--- src/rtl/wb_daq_pkg.sv ---
// Shared constants, FSM encoding and lane helpers for the DAQ sample packer.
package wb_daq_pkg;

    localparam int DAQ_DW      = 32;
    localparam int DAQ_ADC_DW  = 8;
    localparam int DAQ_FIFO_AW = 3;

    typedef enum logic [1:0] {
        IDLE  = 2'd0,
        PACK  = 2'd1,
        FLUSH = 2'd2
    } daq_state_e;

    // Samples per output word.
    function automatic int daq_spw(input int dw, input int adc_dw);
        return dw / adc_dw;
    endfunction

    // Width of the lane index; at least one bit so ports stay legal.
    function automatic int daq_lane_w(input int dw, input int adc_dw);
        return (dw / adc_dw > 1) ? $clog2(dw / adc_dw) : 1;
    endfunction

endpackage

--- src/rtl/wb_daq_sync_fifo.sv ---
// Single-clock show-ahead FIFO: registered head, separate level counter,
// drop strobe when a push hits a full FIFO with no pop in the same cycle.
module wb_daq_sync_fifo #(
    parameter int DW = 32,
    parameter int AW = 3
) (
    input  logic          clk,
    input  logic          rst_n,
    input  logic          push,
    input  logic [DW-1:0] wdata,
    input  logic          pop,
    output logic [DW-1:0] head,
    output logic          full,
    output logic          empty,
    output logic [AW:0]   level,
    output logic          drop
);
    localparam int DEPTH = 1 << AW;

    logic [DW-1:0] mem_q [DEPTH];
    logic [AW-1:0] wr_ptr_q, rd_ptr_q, rd_nxt;
    logic [AW:0]   level_q;
    logic [DW-1:0] head_q;
    logic          do_push, do_pop;

    // Empty is judged before any same-cycle push, so a pop on empty is dropped;
    // a full FIFO still accepts a push when a pop frees the slot.
    assign empty   = (level_q == '0);
    assign full    = (level_q == (AW+1)'(DEPTH));
    assign do_pop  = pop & ~empty;
    assign do_push = push & (~full | do_pop);
    assign drop    = push & full & ~do_pop;
    assign rd_nxt  = rd_ptr_q + 1'b1;
    assign head    = head_q;
    assign level   = level_q;

    // Storage array, no reset needed: contents are qualified by level.
    always_ff @(posedge clk) begin
        if (do_push) mem_q[wr_ptr_q] <= wdata;
    end

    // Pointers, level counter and the registered head word.
    always_ff @(posedge clk or negedge rst_n) begin
        if (!rst_n) begin
            wr_ptr_q <= '0;
            rd_ptr_q <= '0;
            level_q  <= '0;
            head_q   <= '0;
        end else begin
            if (do_push) wr_ptr_q <= wr_ptr_q + 1'b1;
            if (do_pop)  rd_ptr_q <= rd_nxt;
            case ({do_push, do_pop})
                2'b10:   level_q <= level_q + 1'b1;
                2'b01:   level_q <= level_q - 1'b1;
                default: level_q <= level_q;
            endcase
            // Head holds its last value once the FIFO drains.
            if (empty && do_push) begin
                head_q <= wdata;
            end else if (do_pop) begin
                if (level_q > (AW+1)'(1)) head_q <= mem_q[rd_nxt];
                else if (do_push)         head_q <= wdata;
            end
        end
    end

endmodule

--- src/rtl/wb_daq_sample_packer.sv ---
// Packs narrow ADC samples little-endian into bus words and buffers them
// for the DAQ bus master; start_sram requests service while words are held.
module wb_daq_sample_packer
    import wb_daq_pkg::*;
#(
    parameter int dw      = DAQ_DW,
    parameter int adc_dw  = DAQ_ADC_DW,
    parameter int fifo_aw = DAQ_FIFO_AW
) (
    input  logic                                wb_clk,
    input  logic                                wb_rst,
    input  logic                                enable,
    input  logic                                sample_valid,
    input  logic [adc_dw-1:0]                   sample_data,
    input  logic                                flush,
    input  logic                                data_ack,
    input  logic                                overflow_clear,
    output logic [dw-1:0]                       data_out,
    output logic                                start_sram,
    output logic [fifo_aw:0]                    fifo_level,
    output logic [daq_lane_w(dw, adc_dw)-1:0]   lane,
    output logic                                overflow
);
    localparam int SPW = daq_spw(dw, adc_dw);
    localparam int LW  = daq_lane_w(dw, adc_dw);

    daq_state_e    state_q, state_d;
    logic [LW-1:0] lane_q, lane_d;
    logic [dw-1:0] pack_q, pack_d, word;
    logic [dw-1:0] push_word;
    logic          push;
    logic          overflow_q;
    logic          fifo_full, fifo_empty, fifo_drop;

    // Next-state, lane/pack update and push generation.
    always_comb begin
        state_d   = state_q;
        lane_d    = lane_q;
        pack_d    = pack_q;
        word      = pack_q;
        push      = 1'b0;
        push_word = pack_q;
        case (state_q)
            IDLE: begin
                if (enable) state_d = PACK;
            end
            PACK: begin
                if (!enable) begin
                    // Partial word is discarded; buffered words stay.
                    state_d = IDLE;
                    lane_d  = '0;
                    pack_d  = '0;
                end else begin
                    if (sample_valid) word[lane_q*adc_dw +: adc_dw] = sample_data;
                    if (sample_valid && lane_q == LW'(SPW-1)) begin
                        push      = 1'b1;
                        push_word = word;
                        lane_d    = '0;
                        pack_d    = '0;
                    end else if (sample_valid) begin
                        lane_d = lane_q + 1'b1;
                        pack_d = word;
                    end
                    // A flush that lands with the completing sample is already covered.
                    if (flush && lane_d != '0) state_d = FLUSH;
                end
            end
            FLUSH: begin
                // Unfilled lanes are zero because pack is cleared on every push.
                push      = 1'b1;
                push_word = pack_q;
                lane_d    = '0;
                pack_d    = '0;
                state_d   = enable ? PACK : IDLE;
                if (enable && sample_valid) begin
                    pack_d[adc_dw-1:0] = sample_data;
                    lane_d             = (SPW > 1) ? LW'(1) : '0;
                end
            end
            default: begin
                state_d = IDLE;
                lane_d  = '0;
                pack_d  = '0;
            end
        endcase
    end

    // FSM, lane and pack registers.
    always_ff @(posedge wb_clk or negedge wb_rst) begin
        if (!wb_rst) begin
            state_q <= IDLE;
            lane_q  <= '0;
            pack_q  <= '0;
        end else begin
            state_q <= state_d;
            lane_q  <= lane_d;
            pack_q  <= pack_d;
        end
    end

    // Sticky overflow; a new drop wins over a same-cycle clear.
    always_ff @(posedge wb_clk or negedge wb_rst) begin
        if (!wb_rst)                      overflow_q <= 1'b0;
        else if (fifo_drop && fifo_full)  overflow_q <= 1'b1;
        else if (overflow_clear)          overflow_q <= 1'b0;
    end

    wb_daq_sync_fifo #(.DW(dw), .AW(fifo_aw)) u_fifo (
        .clk   (wb_clk),
        .rst_n (wb_rst),
        .push  (push),
        .wdata (push_word),
        .pop   (data_ack),
        .head  (data_out),
        .full  (fifo_full),
        .empty (fifo_empty),
        .level (fifo_level),
        .drop  (fifo_drop)
    );

    assign start_sram = ~fifo_empty;
    assign lane       = lane_q;
    assign overflow   = overflow_q;

endmodule

--- config.mk ---
export PLATFORM = ihp-sg13g2
export DESIGN_NAME = wb_daq_sample_packer
export DESIGN_NICKNAME = d
export VERILOG_FILES = /design/src/rtl/wb_daq_pkg.sv /design/src/rtl/wb_daq_sync_fifo.sv /design/src/rtl/wb_daq_sample_packer.sv
export SDC_FILE = /design/constraint.sdc
export NUM_CORES = 1
export LEC_CHECK = 0
export ABC_AREA = 1
export CAP_MARGIN = 20
export CELL_PAD_IN_SITES_DETAIL_PLACEMENT = 1
export CELL_PAD_IN_SITES_GLOBAL_PLACEMENT = 2
export CORE_MARGIN = 22
export CORE_UTILIZATION = 25
export CTS_CLUSTER_DIAMETER = 150
export DETAILED_ROUTE_END_ITERATION = 8
export DONT_BUFFER_PORTS = 1
export PLACE_DENSITY_LB_ADDON = 0.25
export RECOVER_POWER = 50
export SKIP_CTS_REPAIR_TIMING = 1
export SYNTH_ARGS = -nofsm -noshare
export SYNTH_HDL_FRONTEND = slang
export SYNTH_HIERARCHICAL = 1
export SYNTH_SLANG_ARGS = --single-unit
--- constraint.sdc ---
create_clock -name wb_clk -period 2 [get_ports wb_clk]
set_clock_uncertainty 0.1 [all_clocks]
set_input_delay 0.3 -clock wb_clk [delete_from_list [all_inputs] [get_ports wb_clk]]
set_output_delay 0.3 -clock wb_clk [all_outputs]
set_load 0.05 [all_outputs]
==> summary.md, run 1 <==
| Metric | Value |
|---|---|
| Max-fanout violation count | 1 |
| Clk slew on worst S/H paths | 0.03 ns |
| Die Ht | 392 um |
| Routability cong. | 0.486 |
| Pre-antenna DRT Iters | 6 |
| Yosys top cell area share | 0.542 |
| Total number of vias | 13600 |
| FF+latch count, synth | 335 |
| Starting Density | 0.253 |
| Vias per std cell | 5.68 |
| N_taps | 0 |
| DRC violation count after routing | 0 |
| Post-route ant nets | 0 |
| Yosys warns | 4 |
| Failing checks | max-fanout violations |
| Mean area per synthesized cell | 15.4 sq um |
| Clock Path Buffers | 3 |
| Tightest Hold Check Type | input pin to asynchronous set/reset pin |
| Share of cells above drive strength 1 | 0.0733 |
| First-pass GRT wire length | 110 mm |
| Top cell type by total area after synthesis | dfrbpq_1 |
| Worst slew margin | 0.851 |
| Critical Path End Type | register |
| Clk Latency, worst-skew pair | 0.29 ns |
| Period utilization | 0.927 |
| Drt total wl | 74.0 mm |
| Leakage | 5220 nW |
| Crit path arrival time | 1.90 ns |
| Startpoint class of the critical path | register |
| Port Buf Inserts | 0 |
| Status | complete, but fails checks |
| Final Hold Violating Endpoints | 0 |
| Cells after Synth | 1967 |
| Most common cell in the netlist | nand2_1 |
| CTS sink cnt | 335 |
| Post-DP HPWL | 56.5 mm |
| Worst hold slack | 0.0308 ns |
| Main synth FF type | dfrbpq_1 |
| Worst Path Max Fanout | 8 |
| Area growth, synth to finish | 16.4% |
| Clock Tree Root | buf_16 |
| Initial antenna violation count | 0 |
| Pin count of the biggest net entering global routing | 80 |
| Initial drt markers | 525 |
| Syn Std Cell Area | 0.0303 sq mm |
| Max Cap Viol | 0 |
| RSZ-0062 raised after global routing | false |
| WS Path Type | register to register |
| Fillers | 8748 |
| Io pins | 55 |
| Row Count | 91 |
| Total track usage | 0.0630 |
| Die area | 0.154 sq mm |
| Register area share after synthesis | 0.542 |
| Final Setup Violations | 0 |
| Setup TNS | 0 ns |
| Number of global-route vias before repair | 14800 |
| Min Tclk post-route | 1.85 ns |
| Critical R2R Launch | u_fifo/level[3] |
| DR WL/cell | 30.8 um |
| GRT overflow | 0 |
| Diodes inserted | 0 |
| Max Freq | 539 MHz |
| Worst vdd ir | 13400 uV |
| Synth unique cells | 23 |
| Worst-Margin Slew | 0.374 ns |
| Core Box Area | 0.120 sq mm |
| Area contributors post-synth | dfrbpq_1 54%, nand2_1 16%, o21ai_1 8.9% |
| Number of max-slew violations in the final report | 0 |
| Die X | 392 um |
| Layout Nets | 2411 |
| CTS tree | built |
| P per Cell Area | 657 mW/mm^2 |
| H-tree depth | 3 |
| Total CTS buffers | 51 |
| Worst Path Required | 2.05 ns |
| Top post-synthesis cells by count | 662 x nand2_1, 335 x dfrbpq_1, 297 x o21ai_1 |
| Worst setup path start | u_fifo/level[3] |
[logic make-up after synthesis]
| family | after synthesis | share of synthesized area |
|---|---|---|
| AO/OA/AOI/OAI | 310 | 0.0929 |
| XOR/XNOR | 7 | 0.00336 |
| buffers and inverters | 218 | 0.0741 |
| flip-flops | 335 | 0.542 |
| other | 1 | 0.000240 |
| AND/OR/NAND/NOR | 1096 | 0.288 |
[worst paths after layout]
path	to	slack [ns]	cells past startpoint
min in group wb_clk	state_q[1]	0.07	2
max reg2reg	u_fifo/mem_q[1][10]	0.15	9
max in group asynchronous	u_fifo/head[6]	1.14	1
min reg2reg	pack_q[24]	0.17	2
min	pack_q[4]	0.03	0
max	u_fifo/mem_q[1][10]	0.15	9
[flip-flops by register name, indices dropped and copies added (netlist names)]
| signal | flops |
|---|---|
| pack_q | 32 |
| u_fifo/rd_ptr_q | 3 |
| u_fifo/mem_q | 256 |
| u_fifo/wr_ptr_q | 3 |
| u_fifo/head | 32 |
| lane | 2 |
| u_fifo/level | 4 |
| state_q | 2 |
| overflow | 1 |
[layout make-up]
cell class | count | area [sq um] | share of cell area
Inverter | 92 | 510 | 0.0145
Tie cell | 256 | 1860 | 0.0527
Clock inverter | 1 | 5.44 | 0.000154
Sequential cell | 335 | 16400 | 0.466
Multi-Input combinational cell | 1413 | 11600 | 0.329
Clock buffer | 57 | 2590 | 0.0734
Timing Repair Buffer | 247 | 2270 | 0.0645
[report_power, final]
part / switching (mW) / internal (mW)
combinational: 3.45 / 1.76
sequential: 1.06 / 10.5
clock: 2.18 / 4.14
[critical path, cell delays in order, from the launching register on]
cell and delay (ns):
dfrbpq_1 0.18, buf_1 0.25, nand4_1 0.25, buf_1 0.16, nand4_1 0.06, buf_1 0.18, buf_2 0.19, buf_1 0.19
nand2_1 0.09, o21ai_1 0.05
[per-stage QoR]
stage | util | instance area [sq um] | setup slack, ns | power [mW] | instances
2_1_floorplan | - | 32100 | 0.211 | 14.7 | 2222
3_3_place_gp | 0.271 | 32400 | 0.115 | 17.0 | 2326
3_5_place_dp | 0.271 | 32400 | 0.0189 | 17.1 | 2326
4_1_cts | 0.293 | 35000 | 0.0563 | 23.4 | 2384
5_1_grt | 0.295 | 35200 | 0.00334 | 24.4 | 2401
6_report | 0.295 | 35200 | 0.145 | 23.1 | 2401
[metal layers]
layer / global-route usage / share of wire / routed length [um] / up-vias
Metal5: 0 / 0 / 0 / -
Metal3: 0.103 / 0.45 / 32900 / 61
Metal2: 0.153 / 0.55 / 40400 / 6352
Metal1: - / - / - / 7213
Metal4: 0 / 0.0084 / 622 / 0
[cell usage in the layout (no fill, tap or decap)]
cell type	count
tiehi	256
nor2_1	140
dlygate4sd3_1	14
xnor2_1	5
nor2_2	11
nand2_1	665
a21oi_1	13
dfrbpq_1	335
xor2_1	2
nand3_1	165
nand2_2	8
nand4_1	4
buf_1	166
o21ai_1	297
buf_16	57
nor3_1	35
nand2b_2	30
buf_4	24
buf_8	7
inv_1	90
buf_2	36
inv_2	2
nor2b_1	33
inv_4	1
nand2b_1	5
Power figures use the tool's default switching activity.
==> run 2, diff against run 1 <==
==> constraint.sdc (replaced) <==
create_clock -name wb_clk -period 1.95 [get_ports wb_clk]
set_clock_uncertainty 0.1 [all_clocks]
set_input_delay 0.2925 -clock wb_clk [delete_from_list [all_inputs] [get_ports wb_clk]]
set_output_delay 0.2925 -clock wb_clk [all_outputs]
set_load 0.05 [all_outputs]
==> run 2 against run 1 <==
- utilization up 0.12 points
- maximum frequency up 2.4%
- worst hold slack worse by 0.0079 ns
- cell count up 0.75%
- non-clock buffer count up 18
- die area unchanged
- highest routed layer unchanged
- critical endpoint is now u_fifo/head[13]
- clock power up 2%
- critical path depth up 4
- via count about the same
- the run still ends with max-fanout violations unresolved
- sequential share of layout area down 0.18 points
- register-to-register slack about the same
- power up 2.4%
==> summary.md, run 2 (synthesis gave the netlist of run 1 again) <==
| Metric | Value |
|---|---|
| Clock Path Buffers | 3 (unchanged) |
| Clock power share | 0.273 (about the same) |
| First-pass GRT wire length | 109 mm (-1.2%) |
| Diodes inserted | 0 (unchanged) |
| Most frequent cells in the layout | 662 x nand2_1, 335 x dfrbpq_1, 297 x o21ai_1 |
| Area growth, synth to finish | 16.8% |
| Register share of total power | 0.502 (about the same) |
| Number of global-route vias before repair | 14600 (-1.3%) |
| Metal3 track demand over resource | 0.102 (-0.00124) |
| Crit path max-delay cell type | dfrbpq_1 |
| Starting Density | 0.253 (unchanged) |
| Min Tclk post-route | 1.81 ns (-0.0441 ns) |
| Max Freq | 552 MHz (+2.4%) |
| N_taps | 0 (unchanged) |
| Post-route ant nets | 0 (unchanged) |
| Die Ht | 392 um (unchanged) |
| Crit path arrival time | 1.88 ns (-0.02 ns) |
| Max Cap Viol | 0 (unchanged) |
| Number of flip-flops in the largest register | 256 (unchanged) |
| Leakage | 5200 nW (-0.29%) |
| Vias per std cell | 5.64 (-0.68%) |
| Routability cong. | 0.487 (+0.21%) |
| Layout Nets | 2429 (+0.75%) |
| CP bufs+invs | 6 (+1) |
| Crit path largest cell delay | 0.23 ns (-0.02 ns) |
| CTS tree | built |
| Number of max-slew violations in the final report | 0 (unchanged) |
| Clock Tree Root | buf_16 |
| Clk slew on worst S/H paths | 0.03 ns (about the same) |
| Commonest non-fill, non-tap cell in the layout | nand2_1 |
| Most flops, register | u_fifo/mem_q |
| GRT overflow | 0 (unchanged) |
| Combinational power share | 0.225 (about the same) |
| Switching pwr | 6.83 mW (+2.0%) |
| Worst slew margin | 0.805 (-0.0463) |
| Global routing's busiest layer | Metal2 |
| WS Path Type | register to register |
| Total number of vias | 13600 (+0.066%) |
| Worst-Margin Slew | 0.490 ns (+0.116 ns) |
| Total track usage | 0.0621 (-0.000876) |
| Port Buf Inserts | 0 (unchanged) |
| P_int | 16.9 mW (+2.6%) |
| Period utilization | 0.929 (+0.00118) |
| Post-DP HPWL | 56.0 mm (-0.90%) |
| Pre-antenna DRT Iters | 4 (-2) |
| GRT Metal4 Usage | 0.000520 (+0.000520) |
| Final Hold Violating Endpoints | 0 (unchanged) |
| Worst vdd ir | 21000 uV (+57%) |
| Status | complete, but fails checks |
| Row Count | 91 (unchanged) |
| Max-fanout violation count | 1 (unchanged) |
| Worst Path Max Fanout | 8 (unchanged) |
| Initial antenna violation count | 0 (unchanged) |
| Die X | 392 um (unchanged) |
| Worst Path Required | 2.02 ns (-0.03 ns) |
| Die area | 0.154 sq mm (unchanged) |
| Final Setup Violations | 0 (unchanged) |
| Total CTS buffers | 51 (unchanged) |
| P per Cell Area | 670 mW/mm^2 (+2.0%) |
| DR WL/cell | 30.4 um (-1.3%) |
| Top Family by Delay on Critical Path | buffers and inverters |
| RSZ-0062 raised after global routing | true |
| Critical Path End Type | register |
| Drt total wl | 73.6 mm (-0.56%) |
| Initial drt markers | 463 (-12%) |
| Tightest Hold Check Type | input pin to asynchronous set/reset pin |
| Pin count of the biggest net entering global routing | 80 (unchanged) |
| Worst-path cell chain | inv_4 > nand3_1 > inv_2 > nand2_2 > o21ai_1 > inv_2 > o21ai_1 > buf_4 > buf_1 > buf_4 > nand3_1 > nor2_1 > nor2b_1 |
| Failing checks | max-fanout violations |
| Sw frac | 0.288 (-0.00126) |
| Pwr Total | 23.7 mW (+2.4%) |
| Core Box Area | 0.120 sq mm (unchanged) |
| CTS sink cnt | 335 (unchanged) |
| DRC violation count after routing | 0 (unchanged) |
| Final Core Density | 0.296 (+0.00115) |
| Grt Metal2 use | 0.150 (-0.00290) |
| Clk Latency, worst-skew pair | 0.29 ns (about the same) |
| Share of cells above drive strength 1 | 0.0814 (+0.00814) |
| Startpoint class of the critical path | register |
| Io pins | 55 (unchanged) |
| H-tree depth | 3 (unchanged) |
run 2: layout make-up:
| class | instances | area, sq um |
|---|---|---|
| inverters | 92 | 513 |
| clock buffers | 57 | 2590 |
| fillers | 8736 | 84200 |
| flip-flops and latches | 335 | 16400 |
| repair buffers | 265 | 2390 |
| tie cells | 256 | 1860 |
| multi-input cells | 1413 | 11600 |
| clock inverters | 1 | 5.44 |
run 2: per-stage QoR:
| stage | hold slack, ns | setup TNS (ns) | cells | instance area [sq um] | setup slack [ns] |
|---|---|---|---|---|---|
| 6_report | 0.0229 | 0 | 2419 | 35400 | 0.139 |
| 5_1_grt | 0.00256 | -0.0543 | 2419 | 35400 | -0.0127 |
| 4_1_cts | -0.0811 | 0 | 2397 | 35100 | 0.0351 |
| 3_5_place_dp | 0.168 | -0.00219 | 2339 | 32500 | -0.00219 |
| 3_3_place_gp | 0.166 | 0 | 2339 | 32500 | 0.0772 |
| 2_1_floorplan | 0.154 | 0 | 2222 | 32100 | 0.161 |
run 2: power groups by stage:
stage | clock network [mW] | logic [mW] | registers [mW]
final | 6.47 | 5.34 | 11.9
after global routing | 6.82 | 6.12 | 12.0
after CTS | 6.58 | 5.45 | 12.0
after detailed placement | 0 | 5.43 | 12.0
after global placement | 0 | 5.37 | 12.0
after floorplan | 0 | 3.25 | 11.8
run 2: path summary, 6_finish.rpt:
| check | startpoint | endpoint | slack (ns) | cells after the start |
|---|---|---|---|---|
| setup / recovery | state_q[1] | u_fifo/head[13] | 0.14 | 13 |
| hold reg to reg | pack_q[27] | pack_q[27] | 0.17 | 2 |
| hold / removal | wb_rst | pack_q[10] | 0.02 | 0 |
| max in group asynchronous | wb_rst | u_fifo/head[3] | 0.88 | 1 |
| min in group wb_clk | sample_data[1] | pack_q[9] | 0.06 | 2 |
| setup reg to reg | state_q[1] | u_fifo/head[13] | 0.14 | 13 |
run 2: worst register-to-register path, stage delays in order (launching register included):
cell and delay, ns:
dfrbpq_1 0.23, inv_4 0.04, nand3_1 0.14, inv_2 0.06
nand2_2 0.06, o21ai_1 0.13, inv_2 0.10, o21ai_1 0.15
buf_4 0.15, buf_1 0.15, buf_4 0.16, nand3_1 0.08
nor2_1 0.08, nor2b_1 0.06
run 2: metal layers:
metal | up-vias | part of all wire | wire (um)
Metal4 | 0 | 0.013 | 938
Metal5 | - | 0 | 0
Metal2 | 6316 | 0.54 | 39800
Metal1 | 7238 | - | -
Metal3 | 81 | 0.45 | 32800
==> run 3, diff against run 2 <==
==> constraint.sdc (replaced) <==
create_clock -name wb_clk -period 1.5 [get_ports wb_clk]
set_clock_uncertainty 0.1 [all_clocks]
set_input_delay 0.225 -clock wb_clk [delete_from_list [all_inputs] [get_ports wb_clk]]
set_output_delay 0.225 -clock wb_clk [all_outputs]
set_load 0.05 [all_outputs]
==> run 3 against run 2 <==
- the run ends with negative hold slack, max-fanout violations, negative setup slack unresolved
- clock power is 30% higher
- worst setup slack worse by 0.28 ns
- combinational power is 58% higher
- cell count is 2.6% higher
- global-route usage hardly changed
- final area is 13% higher
- register-to-register slack worse by 0.28 ns
- die area stayed put
- sequential power is 30% higher
- count of clock-buffer cells in the layout stayed put
- sequential share of layout area is 5.3 points lower
- non-clock buffer count is 60 higher
- highest routed layer unchanged
==> summary.md, run 3 (synthesis gave the netlist of run 1 again) <==
| Metric | Value |
|---|---|
| Status | complete, but fails checks |
| Failing checks | negative hold slack, max-fanout violations, negative setup slack |
| Total track usage | 0.0624 (+0.000304) |
| Pin count of the biggest net entering global routing | 80 (unchanged) |
| DR WL/cell | 30.4 um (+0.12%) |
| Die X | 392 um (unchanged) |
| Fillers | 8424 (-3.6%) |
| Core Box Area | 0.120 sq mm (unchanged) |
| Max Cap Viol | 0 (unchanged) |
| Commonest non-fill, non-tap cell in the layout | nand2_1 |
| Number of max-slew violations in the final report | 0 (unchanged) |
| Worst setup path start | state_q[1] |
| RSZ-0062 raised after global routing | true |
| Post-route ant nets | 0 (unchanged) |
| Number of flip-flops in the largest register | 256 (unchanged) |
| DRC violation count after routing | 0 (unchanged) |
| GRT overflow | 0 (unchanged) |
| Period utilization | 1.09 (+0.165) |
| Post-placement cell count | 2369 (+1.3%) |
| Area growth, synth to finish | 32.0% |
| Reg-to-Reg End | u_fifo/mem_q[7][29] |
| Final worst setup slack | -0.140 ns (-0.279 ns) |
| Pre-antenna DRT Iters | 4 (unchanged) |
| Leakage | 5040 nW (-3.2%) |
| Worst vdd ir | 20500 uV (-2.5%) |
| Layout Nets | 2489 (+2.5%) |
| Setup TNS | -19.71 ns (-19.71 ns) |
| Most flops, register | u_fifo/mem_q |
| Crit path arrival time | 1.69 ns (-0.19 ns) |
| Total number of vias | 13600 (-0.11%) |
| Share of cells above drive strength 1 | 0.171 (+0.0896) |
| Io pins | 55 (unchanged) |
| Worst-Margin Slew | 0.666 ns (+0.176 ns) |
| CTS tree | built |
| Post-Place Cell Area | 0.0340 sq mm (+4.8%) |
| CTS sink cnt | 335 (unchanged) |
| Die Ht | 392 um (unchanged) |
| Clk slew on worst S/H paths | 0.03 ns (about the same) |
| Clk Latency, worst-skew pair | 0.29 ns (about the same) |
| Initial drt markers | 488 (+5.4%) |
| Number of global-route vias before repair | 14700 (+0.98%) |
| Most frequent cells in the layout | 605 x nand2_1, 331 x dfrbpq_1, 297 x o21ai_1 |
| Post-DP HPWL | 56.3 mm (+0.56%) |
| Total CTS buffers | 51 (unchanged) |
| Worst r2r path cells | 13 (unchanged) |
| Max Freq | 610 MHz (+10%) |
| Worst Path Max Fanout | 8 (unchanged) |
| Initial antenna violation count | 0 (unchanged) |
| Critical R2R Launch | state_q[1] |
| Worst Setup EP | u_fifo/mem_q[7][29] |
| R2R Setup Slk | -0.14 ns (-0.28 ns) |
| Vias per std cell | 5.49 (-2.6%) |
| Worst slew margin | 0.734 (-0.0702) |
| N_taps | 0 (unchanged) |
| WS Path Type | register to register |
| Worst hold slack | -0.0351 ns (-0.0580 ns) |
| Clock Tree Root | buf_16 |
| H-tree depth | 3 (unchanged) |
| Drt total wl | 75.6 mm (+2.7%) |
| Clock Path Buffers | 3 (unchanged) |
| Startpoint class of the critical path | register |
| Routability cong. | 0.482 (-1.1%) |
| Max-fanout violation count | 1 (unchanged) |
| Port Buf Inserts | 0 (unchanged) |
| Worst Path Required | 1.55 ns (-0.47 ns) |
| P per Cell Area | 808 mW/mm^2 (+21%) |
| Die area | 0.154 sq mm (unchanged) |
| Critical Path End Type | register |
| Final Setup Violations | 269 (+269) |
| Row Count | 91 (unchanged) |
| Post-route design area | 0.0400 sq mm (+13%) |
| First-pass GRT wire length | 110 mm (+0.60%) |
| Min Tclk post-route | 1.64 ns (-0.171 ns) |
| Starting Density | 0.253 (unchanged) |
| Tightest Hold Check Type | input pin to asynchronous set/reset pin |
| Final Hold Violating Endpoints | 50 (+50) |
| Final non-filler cell total | 2482 (+2.6%) |
[run 3: how the worst min path moves through the flow]
stage,start,endpoint,slack (ns),depth (start not counted)
final,wb_rst,u_fifo/level[2],-0.04,0
after global routing,wb_rst,u_fifo/level[2],0.004,0
after CTS,overflow_clear,overflow,-0.15,1
after detailed placement,pack_q[27],pack_q[27],0.17,2
after global placement,pack_q[31],pack_q[31],0.18,2
after floorplan,pack_q[24],pack_q[24],0.15,2
[run 3: report_power, final]
part | internal [mW] | switching, mW | total [mW]
Clock | 5.52 | 2.86 | 8.39
Sequential | 14.1 | 1.42 | 15.5
Combinational | 3.66 | 4.77 | 8.42
Total | 23.2 | 9.05 | 32.3
[run 3: cell type report]
class                      count  area (sq um)  area share
inverter                      92           517      0.0129
antenna                        3          16.3    0.000408
tie                          256          1860      0.0465
clock buffer                  57          2590      0.0647
sequential                   335         16400       0.411
timing repair buffer         325          6690       0.167
multi-input combinational   1413         11900       0.298
clock inverter                 1          5.44    0.000136
[run 3: worst max-delay path, cell delays in order (launching register included)]
cell and delay [ns]:
dfrbpq_2 0.19, inv_4 0.03, nand3_1 0.10, inv_2 0.05
nand2_2 0.05, o21ai_1 0.12, nand2_2 0.11, buf_8 0.10
nor2_2 0.14, nand2_2 0.14, buf_2 0.11, buf_8 0.09
buf_16 0.08, o21ai_1 0.09
[run 3: metrics by stage]
step,power [mW],hold slack (ns),worst slack [ns],utilization
floorplan,19.6,0.154,-0.154,-
global placement,23.5,0.176,-0.201,0.285
detailed placement,23.6,0.170,-0.188,0.285
CTS,32.1,-0.147,-0.187,0.306
global route,34.0,0.00358,-0.250,0.334
finish,32.3,-0.0351,-0.140,0.334
[run 3: metal layers]
| layer | vias up | part of all wire | wire [um] | global-route usage |
|---|---|---|---|---|
| Metal1 | 7384 | - | - | - |
| Metal2 | 6176 | 0.53 | 40000 | 0.146 |
| Metal3 | 60 | 0.46 | 35100 | 0.107 |
| Metal4 | 0 | 0.0065 | 494 | 0 |
| Metal5 | - | 0 | 0 | 0 |
